<file path="src/rtl/led_frame_scheduler_pkg.sv">
// Shared types and widths for the LED frame scheduler.
package led_pkg;

  typedef enum logic [1:0] {S_IDLE, S_SEND, S_GAP} led_sched_state_t;

  localparam int LED_FRAME_W     = 128;
  localparam int LED_FRAME_CNT_W = 16;

endpackage

</file>
<file path="src/rtl/led_frame_scheduler_if.sv">
// Handshake bundle between the two frame sources, the scheduler and the
// LED serial sender. master = source/sender side, slave = scheduler.
interface led_sched_if
  import led_pkg::*;
#(
  parameter int DATA_W = LED_FRAME_W
);

  logic                       req0_valid;
  logic [DATA_W-1:0]          req0_data;
  logic                       req0_ready;
  logic                       req1_valid;
  logic [DATA_W-1:0]          req1_data;
  logic                       req1_ready;
  logic                       send_en;
  logic [DATA_W-1:0]          send_data;
  logic                       busy;
  logic [LED_FRAME_CNT_W-1:0] frame_cnt;

  modport master (
    output req0_valid, req0_data, req1_valid, req1_data,
    input  req0_ready, req1_ready, send_en, send_data, busy, frame_cnt
  );

  modport slave (
    input  req0_valid, req0_data, req1_valid, req1_data,
    output req0_ready, req1_ready, send_en, send_data, busy, frame_cnt
  );

endinterface

</file>
<file path="src/rtl/led_frame_scheduler_rr_arb2.sv">
// Two-way round-robin arbiter. rr_last holds the index granted at the most
// recent accepted handshake; on contention the other requester wins.
module led_rr_arb2 (
  input  logic       clk,
  input  logic       rst,
  input  logic [1:0] valid,
  input  logic       accept,
  output logic [1:0] grant,
  output logic       rr_last
);

  // Grant selection: a lone requester always wins, contention alternates.
  always_comb begin
    grant = 2'b00;
    case (valid)
      2'b01:   grant = 2'b01;
      2'b10:   grant = 2'b10;
      2'b11:   grant = rr_last ? 2'b01 : 2'b10;
      default: grant = 2'b00;
    endcase
  end

  // rr_last moves only on a real handshake; reset favours requester 0 next.
  always_ff @(posedge clk) begin
    if (rst) begin
      rr_last <= 1'b1;
    end else if (accept) begin
      rr_last <= grant[1];
    end
  end

endmodule

</file>
<file path="src/rtl/led_frame_scheduler.sv">
// LED frame scheduler: accepts frames from two round-robin requesters and
// emits one send_en pulse per frame, spaced at least FRAME_CYCLES apart.
// Optional macro LED_SCHED_REFRESH_EN enables resending the last frame after
// REFRESH_CYCLES idle cycles.
module led_frame_scheduler
  import led_pkg::*;
#(
  parameter int DATA_W         = LED_FRAME_W,
  parameter int FRAME_CYCLES   = 1024,
  parameter int REFRESH_CYCLES = 65535
) (
  input  logic        clk,
  input  logic        rst,
  led_sched_if.slave  bus
);

  // SEND and the final GAP cycle account for 2 of the FRAME_CYCLES, and the
  // next handshake cycle is the last, so the gap counter starts at F-3.
  localparam logic [15:0] GAP_LOAD = 16'(FRAME_CYCLES - 3);

  if (FRAME_CYCLES < 3 || FRAME_CYCLES > 65535) begin : g_bad_frame_cycles
    $error("led_frame_scheduler: FRAME_CYCLES must be in 3..65535");
  end
  if (REFRESH_CYCLES < 1 || REFRESH_CYCLES > 65535) begin : g_bad_refresh_cycles
    $error("led_frame_scheduler: REFRESH_CYCLES must be in 1..65535");
  end

  led_sched_state_t           state_reg, state_next;
  logic [DATA_W-1:0]          send_data_reg;
  logic [LED_FRAME_CNT_W-1:0] frame_cnt_reg;
  logic [15:0]                gap_cnt_reg;

  logic [1:0]        valid;
  logic [1:0]        grant;
  logic [1:0]        ready;
  logic [1:0]        hs;
  logic              any_hs;
  logic              rr_last;
  logic              refresh_go;
  logic [DATA_W-1:0] hs_data;

  assign valid = {bus.req1_valid, bus.req0_valid};

  led_rr_arb2 u_arb (
    .clk     (clk),
    .rst     (rst),
    .valid   (valid),
    .accept  (any_hs),
    .grant   (grant),
    .rr_last (rr_last)
  );

  for (genvar gi = 0; gi < 2; gi++) begin : g_req
    assign ready[gi] = (state_reg == S_IDLE) && grant[gi] && !rst;
    assign hs[gi]    = ready[gi] && valid[gi];
  end

  assign any_hs  = |hs;
  assign hs_data = hs[1] ? bus.req1_data : bus.req0_data;

  assign bus.req0_ready = ready[0];
  assign bus.req1_ready = ready[1];
  assign bus.send_en    = (state_reg == S_SEND) && !rst;
  assign bus.send_data  = send_data_reg;
  assign bus.busy       = (state_reg != S_IDLE);
  assign bus.frame_cnt  = frame_cnt_reg;

`ifdef LED_SCHED_REFRESH_EN
  localparam logic [15:0] REFRESH_LIM = 16'(REFRESH_CYCLES);

  logic [15:0] idle_cnt_reg;
  logic        have_frame_reg;

  assign refresh_go = (state_reg == S_IDLE) && !any_hs && have_frame_reg &&
                      (idle_cnt_reg == REFRESH_LIM) && !rst;

  // Idle timer saturates at the refresh limit; any non-IDLE state clears it.
  always_ff @(posedge clk) begin
    if (rst) begin
      idle_cnt_reg   <= '0;
      have_frame_reg <= 1'b0;
    end else begin
      if (state_reg == S_SEND) begin
        have_frame_reg <= 1'b1;
      end
      if (state_reg != S_IDLE) begin
        idle_cnt_reg <= '0;
      end else if (!any_hs && idle_cnt_reg != REFRESH_LIM) begin
        idle_cnt_reg <= idle_cnt_reg + 16'd1;
      end
    end
  end
`else
  assign refresh_go = 1'b0;
`endif

  // Next-state logic: handshake (or refresh) -> SEND -> GAP -> IDLE.
  always_comb begin
    state_next = state_reg;
    case (state_reg)
      S_IDLE:  if (any_hs || refresh_go) state_next = S_SEND;
      S_SEND:  state_next = S_GAP;
      S_GAP:   if (gap_cnt_reg == 16'd0) state_next = S_IDLE;
      default: state_next = S_IDLE;
    endcase
  end

  // State, frame latch, frame counter and inter-frame gap counter.
  always_ff @(posedge clk) begin
    if (rst) begin
      state_reg     <= S_IDLE;
      send_data_reg <= '0;
      frame_cnt_reg <= '0;
      gap_cnt_reg   <= '0;
    end else begin
      state_reg <= state_next;
      if (any_hs) begin
        send_data_reg <= hs_data;
      end
      if (state_reg == S_SEND) begin
        frame_cnt_reg <= frame_cnt_reg + 16'd1;
        gap_cnt_reg   <= GAP_LOAD;
      end else if (state_reg == S_GAP && gap_cnt_reg != 16'd0) begin
        gap_cnt_reg <= gap_cnt_reg - 16'd1;
      end
    end
  end

endmodule

</file>
<file path="src/flat_wrapper.sv">
// flat-port wrapper written by rule: the top's interface ports become plain ports
module led_frame_scheduler_flat import led_pkg::*;
#(
  parameter int DATA_W         = LED_FRAME_W,
  parameter int FRAME_CYCLES   = 1024,
  parameter int REFRESH_CYCLES = 65535
)
  (clk, rst, bus_req0_valid, bus_req0_data, bus_req1_valid, bus_req1_data, bus_req0_ready, bus_req1_ready, bus_send_en, bus_send_data, bus_busy, bus_frame_cnt);
  led_sched_if #(.DATA_W(DATA_W)) bus_i ();
  input  logic clk;
  input  logic rst;
  input wire logic [$bits(bus_i.req0_valid)-1:0] bus_req0_valid;
  input wire logic [$bits(bus_i.req0_data)-1:0] bus_req0_data;
  input wire logic [$bits(bus_i.req1_valid)-1:0] bus_req1_valid;
  input wire logic [$bits(bus_i.req1_data)-1:0] bus_req1_data;
  output wire logic [$bits(bus_i.req0_ready)-1:0] bus_req0_ready;
  output wire logic [$bits(bus_i.req1_ready)-1:0] bus_req1_ready;
  output wire logic [$bits(bus_i.send_en)-1:0] bus_send_en;
  output wire logic [$bits(bus_i.send_data)-1:0] bus_send_data;
  output wire logic [$bits(bus_i.busy)-1:0] bus_busy;
  output wire logic [$bits(bus_i.frame_cnt)-1:0] bus_frame_cnt;
  assign bus_i.req0_valid = bus_req0_valid;
  assign bus_i.req0_data = bus_req0_data;
  assign bus_i.req1_valid = bus_req1_valid;
  assign bus_i.req1_data = bus_req1_data;
  assign bus_req0_ready = bus_i.req0_ready;
  assign bus_req1_ready = bus_i.req1_ready;
  assign bus_send_en = bus_i.send_en;
  assign bus_send_data = bus_i.send_data;
  assign bus_busy = bus_i.busy;
  assign bus_frame_cnt = bus_i.frame_cnt;
  led_frame_scheduler #(.DATA_W(DATA_W), .FRAME_CYCLES(FRAME_CYCLES), .REFRESH_CYCLES(REFRESH_CYCLES)) u_core (.clk(clk), .rst(rst), .bus(bus_i));
endmodule
</file>
<file path="config.mk">
export PLATFORM = asap7
export DESIGN_NAME = led_frame_scheduler_flat
export DESIGN_NICKNAME = d
export VERILOG_FILES = /design/src/rtl/led_frame_scheduler_pkg.sv /design/src/rtl/led_frame_scheduler_if.sv /design/src/rtl/led_frame_scheduler_rr_arb2.sv /design/src/rtl/led_frame_scheduler.sv /design/src/flat_wrapper.sv
export SDC_FILE = /design/constraint.sdc
export NUM_CORES = 1
export LEC_CHECK = 0
export BUFFER_PORTS_ARGS = -buffer_cell BUFx4_ASAP7_75t_R
export CAP_MARGIN = 20
export CORE_ASPECT_RATIO = 0.5
export CORE_MARGIN = 0.5
export CORE_UTILIZATION = 52
export CORNER = WC
export DETAILED_ROUTE_END_ITERATION = 10
export PLACE_DENSITY = 0.88
export SLEW_MARGIN = 40
export SYNTH_ARGS = -nofsm -noshare
export SYNTH_HDL_FRONTEND = slang
export SYNTH_SLANG_ARGS = --single-unit
</file>
<file path="constraint.sdc">
# times in ps, capacitances in fF
create_clock -name clk -period 460 [get_ports clk]
set_input_delay 92 -clock clk [delete_from_list [all_inputs] [get_ports clk]]
set_output_delay 92 -clock clk [all_outputs]
set_load 0.5 [all_outputs]
</file>
## After elaboration in Yosys (flattened, before gate mapping)

Index checks and enable logic that the tools add are counted.
W data, S select, Z words.

- Logic and storage cells: 40
- Register bits after elaboration: 163

- Equal/unequal tests: 7
- Add/subtract/negate cells: 2
- Muxes and demuxes: 8
- Reduce and logical (&&, ||, !) cells: 17

Operator list:

| operator | number |
|---|---|
| $mux W128 | 1 |
| $mux W10 | 2 |
| $add A16 B1 Y16 const B | 1 |
| $logic_not A16 Y1 | 1 |
| $reduce_bool A16 Y1 | 1 |
| $sub A16 B1 Y16 const B | 1 |
| $pmux W2 S3 | 2 |
| $logic_and A1 B1 Y1 | 8 |
| $eq A2 B2 Y1 const B | 3 |
| $mux W2 | 3 |
| $eq A2 B1 Y1 const B | 2 |
| $ne A2 B1 Y1 const B | 2 |
| $reduce_bool A2 Y1 | 2 |
| $reduce_or A2 Y1 | 2 |
| $logic_not A2 Y1 | 1 |
| $reduce_and A2 Y1 | 1 |
| $logic_not A1 Y1 | 1 |

## Longest topological paths before layout

Gate-level depths: netlist (run 1).

- Depth in word-level cells: 8
- Mapped depth: 8
- Gate-level depth less buffers: 4

## By module

From an unflattened synthesis (run 1), not the netlist that was laid out.

- Cells, all modules: 1256
- Area, all modules: 152.609 um^2

Modules (own cells, without submodules):

| module | times used | sequential area each (um^2) | cells each | area an instance (um^2) |
|---|---|---|---|---|
| led_frame_scheduler | 1 | 47.239 | 1248 | 151.749 |
| led_rr_arb2 | 1 | 0.292 | 8 | 0.860 |

## Worst setup path before layout (run 1)

Ideal clock, no wire load.

- Path kind: reg2reg
- From: reg u_core.frame_cnt_reg[4], in the netlist u_core.bus.frame_cnt[4]
- To: reg u_core.frame_cnt_reg[14], in the netlist u_core.bus.frame_cnt[14]
- Data required time: 452.1 ps
- Arrival time: 397.8 ps
- Setup time: 7.9 ps
- Slack: 54.3 ps
- Stages on the path, launching flop included: 6
- Buffers on the path: 1
- Cell sequence: DFFHQNx1 -> OR3x1 -> OR5x1 -> OR4x1 -> OA211x2 -> BUFx6f

- Word-level cells in the longest chain between the ends: 1

Ends and longest elaborated chain:

| what | line | text |
|---|---|---|
| from (decl) | led_frame_scheduler.sv:30 | `logic [LED_FRAME_CNT_W-1:0] frame_cnt_reg;` |
| from (signal assigned) | led_frame_scheduler.sv:121 | `frame_cnt_reg <= frame_cnt_reg + 16'd1;` |
| $add A16 B1 Y16 | led_frame_scheduler.sv:121 |  |

Every way passes these cells.
A chain may end at the register's enable or synchronous reset.

## Worst setup path after layout (run 1)

- From: reg u_core.state_reg[1]
- To: out bus_req1_ready

- Word-level cells in the longest chain between the ends: 3

Ends and longest elaborated chain:

| what | line | text |
|---|---|---|
| from (decl) | led_frame_scheduler.sv:28 | `led_sched_state_t state_reg, state_next;` |
| from (signal assigned) | led_frame_scheduler.sv:116 | `state_reg <= state_next;` |
| $logic_not A2 Y1 | led_frame_scheduler.sv:54 | `assign ready[gi] = (state_reg == S_IDLE) && grant[gi] && !rst;` |
| $logic_and A1 B1 Y1 (2 in a row) | led_frame_scheduler.sv:54 |  |
| to (decl) | flat_wrapper.sv:17 | `output wire logic [$bits(bus_i.req1_ready)-1:0] bus_req1_ready;` |

Every way passes these cells.

==> impl_results.md, run 1 <==
- Synth top area share: 0.324
- Avg Inst Size Synth: 0.134 sq um
- Distinct cells, synth: 31
- Sequential area share after synthesis: 0.324
- Most frequent cells in the layout: 405 x BUFx4, 163 x DFFHQNx1, 158 x INVx1, 142 x AND3x1
- Post-route ant nets: 0
- Tcrit/Tclk final: 0.971
- CORE AREA: 275 sq um
- MaxCap Viol Count: 0
- Global-route wire length before repair: 5970 um
- Routability-driven placement congestion ratio: 0.613
- Worst Setup End Kind: primary output
- Via Count: 12200
- Place WS: 36.2 ps
- DR WL/cell: 2.48 um
- Die H: 12.9 um
- Die Wd: 24.8 um
- Largest register FFs: 128
- WP data required: 368 ps
- P_leak: 2690 nW
- DR pass1 iterations: 5
- Ys Warns: 1
- Max-slew headroom: 0.447
- Port Buf Inserts: 407
- Vias in the first global route: 12200
- Gr ovfl total: 0
- WP data arrival: 355 ps
- # IOs: 408
- Routed wl M4: 371 um
- Worst-path cell chain: NAND2x2 -> NOR2x2 -> AND2x4 -> BUFx4
- Mapped Cells: 1095
- Clk buf depth: 2
- CP peak stage delay: 98 ps
- # setup viols final: 0
- Clock latency on the worst-skew pair: 114 ps
- Clock root cell: BUFx8
- CP max-delay cell: DFFHQNx1
- CTS tree: built
- Worst ir drop on vdd: 3.69 mV
- Worst-path maximum fanout: 4
- CP Launch Type: flop
- Nets: 1725
- FP Rows: 43
- Most common cell after layout, fill and taps aside: BUFx4
- Critical path class: reg2out
- Tightest Pin Transition: 177 ps
- Pwr dens: 5920 nW/um^2
- Area growth from synthesis to layout: 34.7%
- Hold crit path type: in2reg
- CTS buffer count: 17
- Drt drc: 0
- Wl on M2: 1190 um
- DRT iter0 DRCs: 259
- Primary FF master, synth: DFFHQNx1
- Outcome: completed
- Pwr Total: 1.17 mW
- Synth top area cells: DFFHQNx1 32%, OA31x2 19%, AOI21x1 11%
- GRT Total Usage: 0.147
- Sink Count: 163
- H-Tree Level Count: 4
- Total Wirelength: 3890 um
- Diodes inserted: 0
- Fraction of final layout cells sized beyond drive strength 1: 0.536
- HPWL after DPL: 2930 um
- Skew final: 9.18 ps
- Final WS setup: 13.4 ps
- Post-route minimum period: 447 ps
- Max-slew violations: 0
- Fin. Hold Viols: 0
- Post-synthesis register bit count: 163
- Post-synth design cell area: 147 sq um
- Starting density of the core: 0.534
- Die ar.: 319 sq um
- Post-Syn Nets: 1355
- Largest net degree at the start of global routing: 71
- F_max: 2240 MHz
- Clk slew on worst S/H paths: 21 ps
- DR WL M3: 1960 um
- Post-synth ARST share: 0
- DR vias/cell: 7.78
- Hold Buf Count CTS: 0
- Largest area contributor in the netlist: DFFHQNx1
==> critical path, delay by kind of cell, from the launching register on <==
family	cells	cell delay, ps
buf+inv	1	38
simple gates	3	103
flops	1	98
==> final timing paths <==
check                                   startpoint                                    end  slack, ps  cells past startpoint
max reg2reg       u_core.state_reg[1]$_SDFFE_PP0P_  u_core.bus.send_data[66]$_SDFFE_PP0P_         14                      6
min                                            rst       u_core.state_reg[1]$_SDFFE_PP0P_         13                      2
max               u_core.state_reg[1]$_SDFFE_PP0P_                         bus_req1_ready         13                      4
min reg2reg  u_core.bus.frame_cnt[10]$_SDFFE_PP0P_  u_core.bus.frame_cnt[10]$_SDFFE_PP0P_         85                      1
==> final cells by class <==
cell class / count / area [sq um]
fill: 1192 / 77.3
multi-input combinational: 660 / 83.7
sequential: 163 / 47.5
clock inverter: 11 / 2.03
clock buffer: 21 / 6.82
inverter: 159 / 6.97
tap: 86 / 2.51
timing repair buffer: 464 / 48.4
==> power breakdown <==
part / leakage (nW) / switching [mW] / internal [mW] / total [mW]
sequential: 444 / 0.0264 / 0.383 / 0.410
combinational: 2070 / 0.145 / 0.187 / 0.334
clock: 171 / 0.162 / 0.266 / 0.428
==> synthesized netlist by cell type (10+ instances only) <==
library cell	instances
OA21x2	137
INVx1	159
DFFHQNx1	163
NOR2x1	10
OA31x2	129
AND4x1	11
BUFx2	80
AOI21x1	137
AO21x1	12
AND3x1	142
BUFx3	29
OR3x1	11
==> logic make-up after synthesis <==
kind of cell,count (synthesis),share of synthesized area
AO/OA/AOI/OAI,438,0.427
XOR/XNOR,4,0.00437
buffers and inverters,272,0.108
flip-flops,163,0.324
AND/OR/NAND/NOR,218,0.137
==> what timing repair did <==
action / CTS / global route
setup endpoints to repair: 2 / 3
pin swaps: 2 / 3
setup buffers: 3 / 2
gates resized for setup: 3 / 2
==> stage by stage <==
| stage | TNS (ps) | area (sq um) | std cells | hold slack, ps | utilization |
|---|---|---|---|---|---|
| 5_1_grt | -0.587 | 198 | 1564 | 7.36 | 0.719 |
| 6_report | 0 | 198 | 1564 | 13.0 | 0.719 |
| 4_1_cts | 0 | 197 | 1560 | 7.55 | 0.716 |
| 3_5_place_dp | 0 | 188 | 1525 | 86.1 | 0.683 |
| 3_3_place_gp | 0 | 187 | 1521 | 85.7 | 0.679 |
| 2_1_floorplan | 0 | 147 | 1095 | 80.8 | - |
==> metal layers <==
metal,vias to the layer above,track usage,part of all wire
M7,-,0,0
M3,928,0.309,0.50
M6,0,0,0
M4,433,0.0458,0.095
M1,4580,-,-
M2,6222,0.282,0.30
M5,0,0.0786,0.095
(Power assumes the default switching activity.)
==> run 2, diff against run 1 <==
CORE_UTILIZATION = 53   (was 52)
CTS_BUF_LIST = BUFx2_ASAP7_75t_R   (was not set)
PLACE_DENSITY = 0.89   (was 0.88)
==> impl_results.md, run 2 (same netlist as run 1, synthesis figures left out) <==
- Outcome: finished with violations
- Failing checks: negative setup slack
- Diodes inserted: 0 (unchanged)
- R2R Setup Slk: -1 ps (-16 ps)
- GRT Total Usage: 0.147 (about the same)
- Register area: 47.5 sq um (unchanged)
- Multi-input gate area: 83.7 sq um (about the same)
- Hold crit path type: in2reg
- Pwr Total: 0.955 mW (-18%)
- Tightest Pin Transition: 160 ps (-17.1 ps)
- Fin. Hold Viols: 0 (unchanged)
- FP Rows: 43 (unchanged)
- Starting density of the core: 0.539 (+0.00491)
- P_leak: 2840 nW (+5.7%)
- Fill cells: 953 (-20%)
- CTS tree: built
- Nets: 1977 (+15%)
- F_max: 2070 MHz (-7.4%)
- HPWL after DPL: 2990 um (+2.1%)
- Clk buf depth: 2 (unchanged)
- Worst R2R Path Depth: 8 (+2)
- CORE AREA: 273 sq um (-0.91%)
- Post-route ant nets: 0 (unchanged)
- MaxCap Viol Count: 0 (unchanged)
- DRT iter0 DRCs: 267 (+3.1%)
- Drt drc: 0 (unchanged)
- Clock latency on the worst-skew pair: 138 ps (+24 ps)
- H-Tree Level Count: 4 (unchanged)
- Routability-driven placement congestion ratio: 0.615 (+0.24%)
- End of the critical path: bus_req0_ready
- Place WS: 43.4 ps (+7.24 ps)
- Port Buf Inserts: 407 (unchanged)
- Largest register FFs: 128 (unchanged)
- DR WL/cell: 2.41 um (-3.2%)
- WP data arrival: 390 ps (+36 ps)
- Total Wirelength: 4370 um (+12%)
- Worst ir drop on vdd: 2.89 mV (-22%)
- Via Count: 13900 (+14%)
- Reg2reg end: u_core.bus.send_data[76]$_SDFFE_PP0P_
- Die H: 12.8 um (-0.87%)
- Area growth from synthesis to layout: 43.9%
- Largest net degree at the start of global routing: 59 (-17%)
- Worst-path maximum fanout: 3 (-1)
- Pwr dens: 4520 nW/um^2 (-24%)
- Max-slew violations: 0 (unchanged)
- Sink Count: 163 (unchanged)
- Gr ovfl total: 0 (unchanged)
- DR pass1 iterations: 4 (-1)
- Clock root cell: BUFx2
- FF-to-FF Start: u_core.state_reg[0]$_SDFFE_PP0P_
- Final core occ: 0.775 (+0.0560)
- Vias in the first global route: 12300 (+0.54%)
- Clk slew on worst S/H paths: 75 ps (+55 ps)
- Die ar.: 314 sq um (-1.8%)
- Max-slew headroom: 0.501 (+0.0535)
- Global-route wire length before repair: 5930 um (-0.67%)
- Worst Setup SP: u_core.state_reg[1]$_SDFFE_PP0P_
- DR vias/cell: 7.64 (-1.8%)
- Worst Setup End Kind: primary output
- Tcrit/Tclk final: 1.05 (+0.0777)
- CP Launch Type: flop
- Post-route minimum period: 482 ps (+35.7 ps)
- # setup viols final: 5 (+5)
- Most common cell after layout, fill and taps aside: BUFx4
- CTS buffer count: 17 (unchanged)
- Skew final: 13.4 ps (+4.23 ps)
- # IOs: 408 (unchanged)
- Die Wd: 24.5 um (-0.91%)
- Most frequent cells in the layout: 403 x BUFx4, 278 x BUFx2, 163 x DFFHQNx1, 157 x INVx1, 142 x AND3x1
- WP data required: 368 ps (about the same)
- Unrepaired setup endpoints after global routing: true
- Fraction of final layout cells sized beyond drive strength 1: 0.605 (+0.0688)
- Final WS setup: -22.4 ps (-35.7 ps)
- Hold_ws: 10.7 ps (-2.36 ps)
- Critical path class: reg2out
==> run 2: cell count changes in the layout (fill, tap and decap cells not counted), moves of 4 or more <==
cell | previous run | this run
BUFx3 | 18 | 10
BUFx6f | 12 | 25
BUFx2 | 18 | 278
BUFx12f | 0 | 4
INVx2 | 1 | 6
BUFx16f | 20 | 4
==> run 2: power breakdown <==
part | total [mW] | switching (mW) | internal, mW | leakage (nW)
combinational | 0.377 | 0.159 | 0.216 | 2360
sequential | 0.407 | 0.0275 | 0.379 | 444
clock | 0.170 | 0.128 | 0.0421 | 33.7
total | 0.955 | 0.314 | 0.638 | 2840
==> run 2: worst min path at each step <==
stage | startpoint | end | slack [ps] | depth (start not counted)
after floorplan | u_core.bus.frame_cnt[10]$_SDFFE_PP0P_ | u_core.bus.frame_cnt[10]$_SDFFE_PP0P_ | 81 | 1
after detailed placement | u_core.bus.frame_cnt[10]$_SDFFE_PP0P_ | u_core.bus.frame_cnt[10]$_SDFFE_PP0P_ | 86 | 1
after CTS | bus_req1_data[110] | u_core.bus.send_data[110]$_SDFFE_PP0P_ | 5 | 3
final | bus_req1_data[21] | u_core.bus.send_data[21]$_SDFFE_PP0P_ | 11 | 3
after global placement | u_core.bus.frame_cnt[10]$_SDFFE_PP0P_ | u_core.bus.frame_cnt[10]$_SDFFE_PP0P_ | 86 | 1
after global routing | bus_req1_data[21] | u_core.bus.send_data[21]$_SDFFE_PP0P_ | -6 | 3
==> run 2: cell type report <==
cell class | count | area share
clock buffer | 17 | 0.00586
clock inverter | 15 | 0.00552
inverter | 159 | 0.0332
multi-input combinational | 660 | 0.396
sequential | 163 | 0.225
tap | 86 | 0.0119
timing repair buffer | 716 | 0.323
==> run 2: metal layers <==
metal | GRT usage | wire length (um) | vias up
M7 | 0 | 4 | -
M2 | 0.293 | 1280 | 7156
M5 | 0.0782 | 332 | 4
M3 | 0.303 | 2300 | 1195
M4 | 0.0444 | 449 | 427
M1 | - | - | 5084
M6 | 0 | 0 | 2
==> run 2: per-stage QoR <==
stage	TNS, ps	cells	cell area [sq um]
2_1_floorplan	0	1095	147
3_3_place_gp	0	1535	189
3_5_place_dp	0	1539	190
4_1_cts	-189	1584	194
5_1_grt	-278	1816	211
6_report	-68.5	1816	211
==> run 2: critical path, stage by stage, from the launching register on <==
cell	delay (ps)
DFFHQNx1	109
NAND2x2	35
OR2x2	43
AOI211x1	21
BUFx5	43
==> run 2: what timing repair did <==
item	4_1_cts	5_1_grt
gates resized for setup	17	23
setup endpoints to repair	4	71
setup buffers	11	6
cloned	0	0
hold buffers	2	231
pin swaps	2	2
endpoints found under the hold margin	2	123
==> run 3, diff against run 2 <==
BUFFER_PORTS_ARGS = not set   (was -buffer_cell BUFx4_ASAP7_75t_R)
CORE_UTILIZATION = 55   (was 53)
DONT_BUFFER_PORTS = 1   (was not set)
PLACE_DENSITY = 0.78   (was 0.89)
==> impl_results.md, run 3 (same netlist as run 1, synthesis figures left out) <==
- CP max-delay cell: DFFHQNx1
- Most frequent cells in the layout: 546 x BUFx2, 163 x DFFHQNx1, 158 x INVx1, 142 x AND3x1
- F_max: 2050 MHz (-1.2%)
- Routed wl M4: 551 um (+23%)
- Outcome: finished with violations
- Sink Count: 163 (unchanged)
- Worst Setup End Kind: primary output
- Routability-driven placement congestion ratio: 0.613 (-0.24%)
- Fin. Hold Viols: 0 (unchanged)
- Placed insts: 1107 (-28%)
- Via Count: 13800 (-0.70%)
- Top delay family on crit path: flip-flops
- Post-route ant nets: 0 (unchanged)
- Die H: 12.6 um (-1.7%)
- Clk slew on worst S/H paths: 62 ps (-13 ps)
- Drt drc: 0 (unchanged)
- Gr ovfl total: 0 (unchanged)
- Final core occ: 0.723 (-0.0522)
- Diodes inserted: 0 (unchanged)
- Tightest Pin Transition: 216 ps (+55.9 ps)
- Largest register FFs: 128 (unchanged)
- Post-route insts no fill: 1668 (-8.1%)
- Port Buf Inserts: 0 (-100%)
- CTS buffer count: 17 (unchanged)
- Worst-path cell chain: OA21x2 -> BUFx12f -> AND2x4
- # IOs: 408 (unchanged)
- Global-route wire length before repair: 5490 um (-7.4%)
- Clk buf depth: 2 (unchanged)
- Total Wirelength: 4520 um (+3.4%)
- Failing checks: negative setup slack
- WP data required: 368 ps (about the same)
- R2R Setup Slk: -3 ps (about the same)
- CP peak stage delay: 92 ps (-17 ps)
- # setup viols final: 6 (+1)
- DR pass1 iterations: 6 (+2)
- Nets: 1831 (-7.4%)
- Skew final: 17.1 ps (+3.74 ps)
- WP data arrival: 396 ps (+6 ps)
- DR vias/cell: 8.26 (+8.1%)
- Die ar.: 303 sq um (-3.4%)
- P_leak: 2330 nW (-18%)
- Max-slew headroom: 0.326 (-0.175)
- Vias in the first global route: 11100 (-9.8%)
- DR WL M3: 2290 um (-0.30%)
- Critical path class: reg2out
- Worst-path maximum fanout: 64 (+61)
- MaxCap Viol Count: 0 (unchanged)
- H-Tree Level Count: 4 (unchanged)
- Tcrit/Tclk final: 1.06 (+0.0126)
- Pwr dens: 4730 nW/um^2 (+4.6%)
- Max-slew violations: 0 (unchanged)
- Fraction of final layout cells sized beyond drive strength 1: 0.568 (-0.0371)
- CORE AREA: 261 sq um (-4.1%)
- Wl on M2: 1320 um (+3.4%)
- Worst ir drop on vdd: 2.66 mV (-7.9%)
- Unrepaired setup endpoints after global routing: true
- DR WL/cell: 2.71 um (+13%)
- Area growth from synthesis to layout: 28.7%
- Largest net degree at the start of global routing: 89 (+51%)
- Die Wd: 24.1 um (-1.8%)
- HPWL after DPL: 2380 um (-20%)
- Fill cells: 955 (+0.21%)
- Clock latency on the worst-skew pair: 141 ps (+3 ps)
- CP Launch Type: flop
- FP Rows: 42 (-2.3%)
- Most common cell after layout, fill and taps aside: BUFx2
- DRT iter0 DRCs: 251 (-6.0%)
- Clock root cell: BUFx2
- Post-route minimum period: 488 ps (+5.81 ps)
- Final WS setup: -28.2 ps (-5.81 ps)
- CTS tree: built
- GRT Total Usage: 0.140 (-0.00668)
- Starting density of the core: 0.562 (+0.0232)
- WP buf/inv: 1 (unchanged)
- Hold crit path type: in2reg
- Setup TNS: -43.3 ps (+25.1 ps)
run 3: cell count changes in the layout (fill, tap and decap cells not counted), sizes merged:
cell	delta
INV	-2
BUF	-145
CKINVDC	+1
run 3: worst paths after layout:
kind | start | endpoint | cells past startpoint
setup / recovery | u_core.u_arb.rr_last$_SDFFE_PP1P_ | bus_req1_ready | 3
setup reg to reg | u_core.state_reg[1]$_SDFFE_PP0P_ | u_core.bus.send_data[107]$_SDFFE_PP0P_ | 8
hold / removal | bus_req0_data[22] | u_core.bus.send_data[22]$_SDFFE_PP0P_ | 3
hold reg to reg | u_core.bus.frame_cnt[10]$_SDFFE_PP0P_ | u_core.bus.frame_cnt[10]$_SDFFE_PP0P_ | 1
run 3: metrics by stage:
stage	power (mW)	setup WS, ps	cell area (sq um)	hold slack, ps
floorplan	0.624	54.3	147	80.8
global route	0.913	-49.3	189	-10.7
detailed placement	0.639	40.6	145	84.6
CTS	0.835	-12.3	166	-35.9
global placement	0.635	48.2	145	83.8
finish	0.893	-28.2	189	8.93
run 3: final cells by class:
class	count	area (sq um)	area share
multi-input combinational	660	83.8	0.443
sequential	163	47.5	0.251
timing repair buffer	570	45.6	0.241
inverter	159	7.00	0.0370
tap	84	2.45	0.0130
clock inverter	14	1.33	0.00702
clock buffer	18	1.31	0.00694
run 3: layer usage:
layer	vias to the layer above	global-route usage	part of all wire
M7	-	0	0
M5	0	0.0736	0.077
M6	0	0	0
M2	7077	0.293	0.29
M3	1430	0.270	0.51
M1	4792	-	-
M4	472	0.0525	0.12
run 3: repair_timing:
action,4_1_cts,5_1_grt
setup endpoints to repair,3,83
setup buffers,12,3
pin swaps,2,1
hold buffers,232,279
hold endpoints to repair,142,137
gates cloned,2,2
run 3: worst register-to-register path, stage delays in order, from the launching register on:
cell and delay (ps):
DFFHQNx1 109, NAND2x2 44, OR2x6 46, BUFx2 31, BUFx2 30, BUFx10 45
OA21x2 77, BUFx2 29, OA31x2 36
run 3: where the power goes:
part	total, mW	internal [mW]	leakage (nW)	switching (mW)
registers	0.408	0.379	444	0.0283
logic	0.313	0.157	1860	0.153
clock network	0.173	0.0433	34.1	0.129
total	0.893	0.580	2330	0.311
